--- config.mk ---
export PLATFORM = asap7
export DESIGN_NAME = axi_slave_wr_ctrl
export DESIGN_NICKNAME = d
export VERILOG_FILES = /design/src/rtl/axi_pkg.sv /design/src/rtl/axi_burst_addr_gen.sv /design/src/rtl/axi_slave_wr_ctrl.sv
export SDC_FILE = /design/constraint.sdc
export NUM_CORES = 1
export LEC_CHECK = 0
export ABC_AREA = 1
export BUFFER_PORTS_ARGS = -buffer_cell BUFx4_ASAP7_75t_R
export CORE_MARGIN = 1
export CORE_UTILIZATION = 25
export CORNER = BC
export CTS_BUF_LIST = BUFx4_ASAP7_75t_R
export DETAILED_ROUTE_END_ITERATION = 12
export SYNTH_ARGS = -nofsm -noshare
export SYNTH_HDL_FRONTEND = slang
export SYNTH_SLANG_ARGS = --single-unit
--- constraint.sdc ---
# times in ps, capacitances in fF
create_clock -name clk -period 190 [get_ports clk]
set_input_delay 19 -clock clk [delete_from_list [all_inputs] [get_ports clk]]
set_output_delay 19 -clock clk [all_outputs]
set_load 0.5 [all_outputs]
--- src/rtl/axi_pkg.sv ---
// Shared AXI definitions: burst encodings, response codes and the write-FSM states.
package axi_pkg;

  typedef enum logic [1:0] {
    BURST_FIXED = 2'b00,
    BURST_INCR  = 2'b01,
    BURST_WRAP  = 2'b10,
    BURST_RSVD  = 2'b11
  } burst_e;

  localparam logic [1:0] RESP_OKAY   = 2'b00;
  localparam logic [1:0] RESP_SLVERR = 2'b10;

  typedef enum logic [1:0] {
    ST_IDLE = 2'b00,
    ST_DATA = 2'b01,
    ST_RESP = 2'b10
  } wr_state_e;

  // WRAP bursts are only legal with 2, 4, 8 or 16 beats.
  function automatic logic wrap_len_ok(input logic [7:0] len);
    return (len == 8'd1) || (len == 8'd3) || (len == 8'd7) || (len == 8'd15);
  endfunction

endpackage

--- src/rtl/axi_burst_addr_gen.sv ---
// Combinational next-beat address for FIXED/INCR/WRAP bursts (single-byte beats).
module axi_burst_addr_gen
  import axi_pkg::*;
#(
  parameter int ADDR_WIDTH = 32
) (
  input  logic [ADDR_WIDTH-1:0] addr_i,
  input  logic [7:0]            len_i,
  input  logic [1:0]            burst_i,
  output logic [ADDR_WIDTH-1:0] next_addr_o
);

  logic [ADDR_WIDTH-1:0] incr_s;
  logic [ADDR_WIDTH-1:0] mask_s;

  // For a legal WRAP length, (beats - 1) equals len, so len is the wrap mask.
  always_comb begin
    incr_s = addr_i + {{(ADDR_WIDTH-1){1'b0}}, 1'b1};
    mask_s = {{(ADDR_WIDTH-8){1'b0}}, len_i};
    case (burst_e'(burst_i))
      BURST_INCR: next_addr_o = incr_s;
      BURST_WRAP: next_addr_o = (addr_i & ~mask_s) | (incr_s & mask_s);
      default:    next_addr_o = addr_i;
    endcase
  end

endmodule

--- src/rtl/axi_slave_wr_ctrl.sv ---
// AXI write-channel slave: accepts AW/W, walks burst addresses into a byte memory
// write port and returns one B response per burst. All outputs are registered.
module axi_slave_wr_ctrl
  import axi_pkg::*;
#(
  parameter int ADDR_WIDTH = 32,
  parameter int DATA_WIDTH = 8,
  parameter int ID_WIDTH   = 4,
  parameter int MEM_DEPTH  = 256
) (
  input  logic                  clk,
  input  logic                  rst_n,
  input  logic [ADDR_WIDTH-1:0] awaddr,
  input  logic [7:0]            awlen,
  input  logic [2:0]            awsize,
  input  logic [1:0]            awburst,
  input  logic [ID_WIDTH-1:0]   awid,
  input  logic                  awvalid,
  output logic                  awready,
  input  logic [DATA_WIDTH-1:0] wdata,
  input  logic [3:0]            wstrb,
  input  logic                  wlast,
  input  logic                  wvalid,
  output logic                  wready,
  output logic [ID_WIDTH-1:0]   bid,
  output logic [1:0]            bresp,
  output logic                  bvalid,
  input  logic                  bready,
  output logic                  mem_we,
  output logic [ADDR_WIDTH-1:0] mem_addr,
  output logic [DATA_WIDTH-1:0] mem_wdata,
  output logic [3:0]            next_addr_wr
);

  wr_state_e             state_q, state_d;
  logic [ADDR_WIDTH-1:0] addr_q, addr_d;
  logic [7:0]            len_q, len_d;
  logic [1:0]            burst_q, burst_d;
  logic [ID_WIDTH-1:0]   id_q, id_d;
  logic [7:0]            cnt_q, cnt_d;
  logic                  burst_err_q, burst_err_d;
  logic                  err_q, err_d;
  logic                  awready_q, awready_d;
  logic                  wready_q, wready_d;
  logic                  bvalid_q, bvalid_d;
  logic [1:0]            bresp_q, bresp_d;
  logic [ID_WIDTH-1:0]   bid_q, bid_d;
  logic                  mem_we_q, mem_we_d;
  logic [ADDR_WIDTH-1:0] mem_addr_q, mem_addr_d;
  logic [DATA_WIDTH-1:0] mem_wdata_q, mem_wdata_d;
  logic [3:0]            nxt_q, nxt_d;

  logic [ADDR_WIDTH-1:0] next_addr_s;
  logic                  last_beat_s;
  logic                  beat_err_s;
  logic                  aw_err_s;
  logic                  wstrb_unused;

  axi_burst_addr_gen #(.ADDR_WIDTH(ADDR_WIDTH)) u_addr_gen (
    .addr_i      (addr_q),
    .len_i       (len_q),
    .burst_i     (burst_q),
    .next_addr_o (next_addr_s)
  );

  assign wstrb_unused = ^wstrb[3:1];
  assign last_beat_s  = (cnt_q == len_q);
  assign beat_err_s   = (addr_q >= ADDR_WIDTH'(MEM_DEPTH)) || (wlast != last_beat_s);
  assign aw_err_s     = (awsize != 3'd0) || (awburst == 2'b11) ||
                        ((awburst == 2'b10) && !wrap_len_ok(awlen));

  // Next-state and registered-output logic for the IDLE/DATA/RESP walk.
  always_comb begin
    state_d     = state_q;
    addr_d      = addr_q;
    len_d       = len_q;
    burst_d     = burst_q;
    id_d        = id_q;
    cnt_d       = cnt_q;
    burst_err_d = burst_err_q;
    err_d       = err_q;
    awready_d   = awready_q;
    wready_d    = wready_q;
    bvalid_d    = bvalid_q;
    bresp_d     = bresp_q;
    bid_d       = bid_q;
    mem_we_d    = 1'b0;
    mem_addr_d  = mem_addr_q;
    mem_wdata_d = mem_wdata_q;
    nxt_d       = nxt_q;
    case (state_q)
      ST_IDLE: begin
        if (awvalid && awready_q) begin
          addr_d      = awaddr;
          len_d       = awlen;
          burst_d     = awburst;
          id_d        = awid;
          cnt_d       = 8'd0;
          burst_err_d = aw_err_s;
          err_d       = aw_err_s;
          awready_d   = 1'b0;
          wready_d    = 1'b1;
          state_d     = ST_DATA;
        end else begin
          awready_d   = 1'b1;
        end
      end
      ST_DATA: begin
        if (wvalid && wready_q) begin
          // Burst-level errors still drain every beat but never write.
          mem_we_d    = wstrb[0] && !burst_err_q && !beat_err_s;
          mem_addr_d  = addr_q;
          mem_wdata_d = wdata;
          nxt_d       = next_addr_s[3:0];
          addr_d      = next_addr_s;
          cnt_d       = cnt_q + 8'd1;
          err_d       = err_q || beat_err_s;
          if (last_beat_s) begin
            wready_d  = 1'b0;
            bvalid_d  = 1'b1;
            bid_d     = id_q;
            bresp_d   = (err_q || beat_err_s) ? RESP_SLVERR : RESP_OKAY;
            state_d   = ST_RESP;
          end else begin
            wready_d  = 1'b1;
          end
        end else begin
          mem_we_d    = 1'b0;
        end
      end
      ST_RESP: begin
        if (bready && bvalid_q) begin
          bvalid_d  = 1'b0;
          awready_d = 1'b1;
          state_d   = ST_IDLE;
        end else begin
          bvalid_d  = 1'b1;
        end
      end
      default: begin
        state_d   = ST_IDLE;
        awready_d = 1'b0;
        wready_d  = 1'b0;
        bvalid_d  = 1'b0;
      end
    endcase
  end

  // State and output registers with synchronous active-low reset.
  always_ff @(posedge clk) begin
    if (!rst_n) begin
      state_q     <= ST_IDLE;
      addr_q      <= {ADDR_WIDTH{1'b0}};
      len_q       <= 8'd0;
      burst_q     <= 2'b00;
      id_q        <= {ID_WIDTH{1'b0}};
      cnt_q       <= 8'd0;
      burst_err_q <= 1'b0;
      err_q       <= 1'b0;
      awready_q   <= 1'b0;
      wready_q    <= 1'b0;
      bvalid_q    <= 1'b0;
      bresp_q     <= 2'b00;
      bid_q       <= {ID_WIDTH{1'b0}};
      mem_we_q    <= 1'b0;
      mem_addr_q  <= {ADDR_WIDTH{1'b0}};
      mem_wdata_q <= {DATA_WIDTH{1'b0}};
      nxt_q       <= 4'd0;
    end else begin
      state_q     <= state_d;
      addr_q      <= addr_d;
      len_q       <= len_d;
      burst_q     <= burst_d;
      id_q        <= id_d;
      cnt_q       <= cnt_d;
      burst_err_q <= burst_err_d;
      err_q       <= err_d;
      awready_q   <= awready_d;
      wready_q    <= wready_d;
      bvalid_q    <= bvalid_d;
      bresp_q     <= bresp_d;
      bid_q       <= bid_d;
      mem_we_q    <= mem_we_d;
      mem_addr_q  <= mem_addr_d;
      mem_wdata_q <= mem_wdata_d;
      nxt_q       <= nxt_d;
    end
  end

  assign awready      = awready_q;
  assign wready       = wready_q;
  assign bvalid       = bvalid_q;
  assign bresp        = bresp_q;
  assign bid          = bid_q;
  assign mem_we       = mem_we_q;
  assign mem_addr     = mem_addr_q;
  assign mem_wdata    = mem_wdata_q;
  assign next_addr_wr = nxt_q;

endmodule

==> metrics.md, run 1 <==
| Metric | Value |
|---|---|
| Outcome | `complete, but fails checks` |
| Failing checks | `setup timing` |
| Static leakage | `84.9 nW` |
| Combinational Power Share | `0.431` |
| Cell taking the most area after synthesis | `DFFHQNx1` |
| Clk root buf | `BUFx4` |
| M2 wire length | `1010 um` |
| First-pass GRT wire length | `3780 um` |
| Routed len/inst | `2.02 um` |
| Maxcap violations | `0` |
| Die area | `467 um^2` |
| Die height | `21.6 um` |
| Clock Sinks | `111` |
| Synth cell types | `32` |
| Asr flop ratio synth | `0` |
| Flip-flop and latch count after synthesis | `111` |
| CP bufs+invs | `1` |
| Primary FF master, synth | `DFFHQNx1` |
| Crit path largest cell delay | `46 ps` |
| Synth area leaders | `DFFHQNx1 34%, AOI21x1 9.8%, OA21x2 8.2%` |
| Vias per cell | `6.24` |
| Setup Crit Path Kind | `flip-flop to flip-flop` |
| Final WL | `2480 um` |
| Vias | `7,645` |
| Clock slew at reported path FFs | `26 ps` |
| Relative slew margins | `0.733` |
| Final Worst Setup Slack | `-0.576 ps` |
| Most common cell in the netlist | `INVx1` |
| CP Data Arrival Time | `234 ps` |
| Ys Warns | `1` |
| Top cell type's share of synthesized area | `0.337` |
| CP Capture Type | `flip-flop` |
| Mapped Cells | `808` |
| Clk network pwr share | `0.153` |
| Synth Cell Area | `96.2 um^2` |
| Max Clk Rate | `5250 MHz` |
| Gr usage total | `0.0650` |
| Worst Path Max Fanout | `5` |
| Wire length on M4 | `145 um` |
| # setup viols final | `2` |
| Row count | `72` |
| Crit path max-delay family | `simple AND/OR/NAND/NOR gates` |
| Antenna violation net count after detailed routing | `0` |
| Synthesized area per cell | `0.119 um^2` |
| Routability cong. | `0.559` |
| Clock Latency Late Sink | `54 ps` |
| DR pass1 iterations | `3` |
| # DRC | `0` |
| H-Tree Depth | `3` |
| Area of the core | `380 um^2` |
| Largest net degree at the start of global routing | `41` |
| Net count, final | `1,145` |
| Final Hold Vio Count | `0` |
| Sw Share | `0.362` |
| I/O pin count | `121` |
| CTS max path bufs | `2` |
| Hold Crit Class | `primary input to flip-flop` |
| CP cell instances | `NOR2x1 > BUFx3 > AND3x1 > NAND2x1 > XOR2x2 > NAND2x1 > AOI21x1` |
| Minimum clock period | `191 ps` |
| Num CTS Buffers | `9` |
| Slowest CP cell | `DFFHQNx1` |
| Switching power total | `0.00104 W` |
| VDD IR max | `5130 uV` |
| Clock tree from TritonCTS | `done` |
| Period utilisation layout | `1.00` |
| Internal Power | `0.00183 W` |
| GRT Residual Overflow | `0` |
| RSZ-0062 raised after global routing | `true` |
| Flop pwr share | `0.416` |
| Port Buf Inserts | `116` |
| Power consumption | `0.00286 W` |
| Number of global-route vias before repair | `7,284` |
| Diode count | `0` |
| Final Cell Area | `126 um^2` |
| Most frequent CP cell | `NAND2x1` |
| Max-slew violation count | `0` |
| Layout Skew | `5.34 ps` |
| Share of cells above drive strength 1 | `0.438` |
| Initial detailed-routing violation count | `106` |
| Slew @ Worst Pin | `85.3 ps` |
| Crit path required time | `234 ps` |
| Starting Density | `0.253` |
| Sequential share of the synthesized area | `0.337` |
| Placed Area | `117 um^2` |
| Area grow syn2layout | `31.5%` |
| Syn nets | `875` |
| CP startpoint kind | `flip-flop` |
| Pwr Density | `22,600 nW/um^2` |
| Die width | `21.6 um` |
| Routed wl M3 | `1250 um` |
| Synth cell count leaders | `126 x INVx1, 111 x DFFHQNx1, 81 x AOI21x1` |
| Hpwl dp | `1900 um` |
[through the flow]
stage / setup TNS, ps / std cells / hold slack, ps / worst slack, ps / util
final: -0.626 / 1225 / 2.34 / -0.576 / 0.333
after global routing: -187 / 1225 / 0.521 / -8.80 / 0.333
after CTS: -10.2 / 1222 / 0.759 / -1.75 / 0.331
after detailed placement: -309 / 1109 / 36.2 / -13.0 / 0.308
after global placement: -264 / 1109 / 36.1 / -12.4 / 0.308
after floorplan: -434 / 808 / 23.3 / -15.7 / -
[sequential cells by signal, indices dropped and copies added, names as in the netlist]
signal	flops
addr_q	32
mem_addr	32
cnt_q	8
len_q	8
mem_wdata	8
bid	4
id_q	4
next_addr_wr	4
burst_q	2
state_q	2
awready	1
bresp	1
burst_err_q	1
bvalid	1
err_q	1
mem_we	1
wready	1
[placed cells by master, fill, tap and decap left out, types with 2 or more instances in the layout]
cell	synthesis	routed
AND2x2	21	21
NOR2x1	51	49
AND4x1	14	14
AOI21x1	81	81
XNOR2x2	3	3
DFFHQNx1	111	111
BUFx2	50	96
XOR2x2	19	19
AND3x1	16	16
OA21x2	77	77
NOR2x2	1	3
INVx3	1	2
OAI21x1	23	23
AO22x1	15	15
AO21x1	69	68
OR4x1	14	14
INVx4	0	2
BUFx4f	0	2
BUFx3	0	85
OA211x2	6	6
NAND3x1	12	12
NAND2x2	2	4
INVx1	126	121
NOR3x1	7	7
INVx2	3	9
NAND2x1	73	71
BUFx6f	5	12
BUFx4	0	127
[final timing paths]
check             from         end  slack [ps]  cells after the start
max          addr_q[1]  addr_q[13]        -0.6                      7
min              rst_n    cnt_q[7]           2                      4
max reg2reg  addr_q[1]  addr_q[13]        -0.6                      7
min reg2reg     bvalid      bvalid          37                      1
[cell type report]
class / count / area, um^2
Fill cell: 1859 / 254
Multi-Input combinational cell: 511 / 53.9
Clock buffer: 10 / 1.02
Sequential cell: 111 / 32.4
Clock inverter: 4 / 0.306
Tap cell: 144 / 4.20
Tie cell: 1 / 0.0437
Timing Repair Buffer: 314 / 28.8
Inverter: 130 / 5.83
[routing by layer]
metal	share of wire	GRT usage	vias up
M2	0.41	0.143	4098
M6	0	0	0
M3	0.50	0.137	295
M5	0.029	0.0151	0
M4	0.059	0.0188	79
M1	-	-	3173
M7	0	0	-
[power by group through the flow]
stage / Sequential [W] / Clock, W / Combinational, W
final: 0.00119 / 0.000439 / 0.00123
after global routing: 0.00120 / 0.000472 / 0.00129
after CTS: 0.00119 / 0.000449 / 0.00122
after detailed placement: 0.00123 / 0 / 0.00116
after global placement: 0.00123 / 0 / 0.00116
after floorplan: 0.00118 / 0 / 0.000893
[worst reg2reg max path: cells and delay by family (launching register included)]
family / cells / stage delay, ps
AO/OA/AOI/OAI: 1 / 8
XOR/XNOR: 1 / 33
buffers and inverters: 1 / 19
flip-flops: 1 / 46
AND/OR/NAND/NOR: 4 / 74
[cell families (layout without fill, tap and decap cells)]
| kind of cell | Yosys count | after routing | share of synthesized area |
|---|---|---|---|
| compound gates | 276 | 276 | 0.307 |
| simple gates | 213 | 213 | 0.214 |
| buf+inv | 185 | 458 | 0.105 |
| flops | 111 | 111 | 0.337 |
| xor+xnor | 22 | 22 | 0.0367 |
| other cells | 1 | 1 | 0.000455 |
[what timing repair did]
| action | in CTS | in global routing |
|---|---|---|
| setup endpoints to repair | 34 | 35 |
| hold buffers | 96 | 0 |
| pin swaps | 4 | 5 |
| cloned | 1 | 3 |
| endpoints found under the hold margin | 60 | 0 |
| setup buffers | 2 | 0 |
| resized for setup | 8 | 13 |
(Power assumes the default switching activity.)
==> run 2: changes to the inputs <==
--- a/config.mk
+++ b/config.mk
@@ -9,8 +9,9 @@
 export BUFFER_PORTS_ARGS = -buffer_cell BUFx4_ASAP7_75t_R
 export CORE_MARGIN = 1
-export CORE_UTILIZATION = 25
+export CORE_UTILIZATION = 53
 export CORNER = BC
 export CTS_BUF_LIST = BUFx4_ASAP7_75t_R
 export DETAILED_ROUTE_END_ITERATION = 12
+export PLACE_DENSITY = 0.8
 export SYNTH_ARGS = -nofsm -noshare
 export SYNTH_HDL_FRONTEND = slang
==> constraint.sdc (replaced) <==
# times in ps, capacitances in fF
create_clock -name clk -period 190 [get_ports clk]
set_input_delay 9.5 -clock clk [delete_from_list [all_inputs] [get_ports clk]]
set_output_delay 9.5 -clock clk [all_outputs]
set_load 0.5 [all_outputs]
==> metrics.md, run 2 (synthesis gave the netlist of run 1 again) <==
| Metric | Value |
|---|---|
| Outcome | `finished, final reports clean (was complete, but fails checks)` |
| Clk root buf | `BUFx4 (unchanged)` |
| # DRC | `0 (unchanged)` |
| RR Startpoint | `state_q[1] (was addr_q[1])` |
| Period utilisation layout | `0.999 (was 1.00)` |
| Placed cells | `1,047 (was 1,109)` |
| Storage cell area | `32.4 um^2 (unchanged)` |
| Vias | `8,032 (was 7,645)` |
| Diode count | `0 (unchanged)` |
| Clock slew at reported path FFs | `24 ps (was 26 ps)` |
| H-Tree Depth | `3 (unchanged)` |
| Antenna violation net count after detailed routing | `0 (unchanged)` |
| VDD IR max | `7690 uV (was 5130 uV)` |
| Commonest non-fill, non-tap cell in the layout | `BUFx2 (was BUFx4)` |
| Placed Area | `114 um^2 (was 117 um^2)` |
| Net count, final | `1,176 (was 1,145)` |
| CTS max path bufs | `2 (unchanged)` |
| Multi-input gate area | `53.8 um^2 (was 53.9 um^2)` |
| Routability cong. | `0.571 (was 0.559)` |
| Clock Sinks | `111 (unchanged)` |
| Relative slew margins | `0.745 (was 0.733)` |
| Power consumption | `0.00290 W (was 0.00286 W)` |
| DR pass1 iterations | `4 (was 3)` |
| Layout Skew | `4.17 ps (was 5.34 ps)` |
| Routed len/inst | `1.90 um (was 2.02 um)` |
| Share of cells above drive strength 1 | `0.451 (was 0.438)` |
| Die height | `15.5 um (was 21.6 um)` |
| Die area | `239 um^2 (was 467 um^2)` |
| Starting Density | `0.543 (was 0.253)` |
| Fillers | `874 (was 1,859)` |
| Hpwl dp | `1650 um (was 1900 um)` |
| Maxcap violations | `0 (unchanged)` |
| Worst R2R End | `addr_q[19] (was addr_q[13])` |
| Static leakage | `85.8 nW (was 84.9 nW)` |
| Hold Crit Class | `primary input to flip-flop (unchanged)` |
| Max Clk Rate | `5270 MHz (was 5250 MHz)` |
| Area of the core | `177 um^2 (was 380 um^2)` |
| Num CTS Buffers | `9 (unchanged)` |
| CP cell instances | `INVx2 > NOR2x2 > NAND2x2 > NAND2x2 > INVx3 > AO21x2 > BUFx6f > BUFx6f > AO21x1 > AOI21x1 (was NOR2x1 > BUFx3 > AND3x1 > NAND2x1 > XOR2x2 > NAND2x1 > AOI21x1)` |
| Die width | `15.5 um (was 21.6 um)` |
| I/O pin count | `121 (unchanged)` |
| GRT Residual Overflow | `0 (unchanged)` |
| CP Data Arrival Time | `232 ps (was 234 ps)` |
| Setup Crit Path Kind | `flip-flop to flip-flop (unchanged)` |
| Clock tree from TritonCTS | `done (unchanged)` |
| Vias per cell | `6.64 (was 6.24)` |
| Minimum clock period | `190 ps (was 191 ps)` |
| CP Capture Type | `flip-flop (unchanged)` |
| Slew @ Worst Pin | `81.7 ps (was 85.3 ps)` |
| Crit path max-delay family | `buffers and inverters (was simple AND/OR/NAND/NOR gates)` |
| CP startpoint kind | `flip-flop (unchanged)` |
| CP bufs+invs | `4 (was 1)` |
| Initial detailed-routing violation count | `143 (was 106)` |
| R2R depth | `10 (was 7)` |
| Final Hold Vio Count | `0 (unchanged)` |
| Most frequent cells in the layout | `136 x BUFx2, 126 x BUFx4, 124 x INVx1 (was 127 x BUFx4, 121 x INVx1, 111 x DFFHQNx1)` |
| Pwr Density | `22,800 nW/um^2 (was 22,600 nW/um^2)` |
| Hold endpoint | `addr_q[14] (was cnt_q[7])` |
| Worst Path Max Fanout | `8 (was 5)` |
| Gr usage total | `0.118 (was 0.0650)` |
| Hold path startpoint | `awaddr[14] (was rst_n)` |
| Crit path required time | `232 ps (was 234 ps)` |
| RSZ-0062 raised after global routing | `true (unchanged)` |
| Slowest CP cell | `DFFHQNx1 (unchanged)` |
| Port Buf Inserts | `116 (unchanged)` |
| First-pass GRT wire length | `3690 um (was 3780 um)` |
| Hold path cells | `5 (was 4)` |
| # setup viols final | `0 (was 2)` |
| Largest net degree at the start of global routing | `35 (was 41)` |
| Final std cells w/o fill | `1,210 (was 1,225)` |
| Crit path largest cell delay | `47 ps (was 46 ps)` |
| Row count | `49 (was 72)` |
| Clock Latency Late Sink | `52 ps (was 54 ps)` |
| Area grow syn2layout | `32.3% (was 31.5%)` |
| Final WL | `2300 um (was 2480 um)` |
| Number of global-route vias before repair | `7,647 (was 7,284)` |
| Max-slew violation count | `0 (unchanged)` |
| R2R setup slack | `0.1 ps (was -0.6 ps)` |
| Final Cell Area | `127 um^2 (was 126 um^2)` |
-- run 2: cell count changes in the layout (fill, tap and decap cells not counted), moves of 2 or more --
cell / change
BUFx12f: +2
BUFx2: +40
BUFx3: -6
BUFx6f: -2
INVx1: +3
INVx2: -4
INVx3: +2
INVx4: -2
-- run 2: per-stage QoR --
| stage | util | TNS (ps) | hold slack [ps] | setup slack, ps |
|---|---|---|---|---|
| global route | 0.718 | -119 | 0.178 | -6.23 |
| floorplan | - | -434 | 13.8 | -15.7 |
| detailed placement | 0.644 | -153 | 31.2 | -15.3 |
| finish | 0.718 | 0 | 0.755 | 0.136 |
| CTS | 0.711 | 0 | 0.0980 | 0.0429 |
| global placement | 0.644 | -105 | 31.1 | -12.1 |
-- run 2: tightest hold or removal path: cells and delay by family --
family,cells,cell delay (ps)
AO/OA/AOI/OAI,2,15
buffers and inverters,3,41
-- run 2: area by class of cell --
| type | count | area share |
|---|---|---|
| Timing Repair Buffer | 345 | 0.244 |
| Sequential cell | 111 | 0.254 |
| Inverter | 130 | 0.0456 |
| Tap cell | 98 | 0.0225 |
| Multi-Input combinational cell | 511 | 0.423 |
| Clock inverter | 4 | 0.00241 |
| Tie cell | 1 | 0.000344 |
| Clock buffer | 10 | 0.00802 |
-- run 2: worst max path at each step --
stage	startpoint	end	slack, ps	cells after the start
after floorplan	state_q[1]	addr_q[30]	-16	10
after global placement	state_q[1]	bid[1]	-12	8
after detailed placement	state_q[1]	bid[3]	-15	8
after CTS	state_q[1]	addr_q[20]	0.04	11
after global routing	state_q[1]	addr_q[19]	-6	10
final	state_q[1]	addr_q[19]	0.1	10
-- run 2: report_power, final --
group	internal [W]	switching (W)
Combinational	0.000649	0.000623
Clock	0.000139	0.000300
Sequential	0.00107	0.000117
-- run 2: routing by layer --
metal | vias up | global-route usage | wire length (um)
M7 | - | 0 | 0
M6 | 0 | 0 | 0
M5 | 0 | 0.0356 | 79
M4 | 80 | 0.0248 | 219
M3 | 474 | 0.248 | 1160
M2 | 4243 | 0.262 | 837
M1 | 3235 | - | -
-- run 2: repair_timing --
item | 4_1_cts | 5_1_grt
setup buffers | 4 | 7
hold buffers | 136 | 0
endpoints found under the hold margin | 65 | 0
gates cloned | 1 | 1
pin swaps | 1 | 11
endpoints found under the setup margin | 22 | 64
resized for setup | 5 | 12
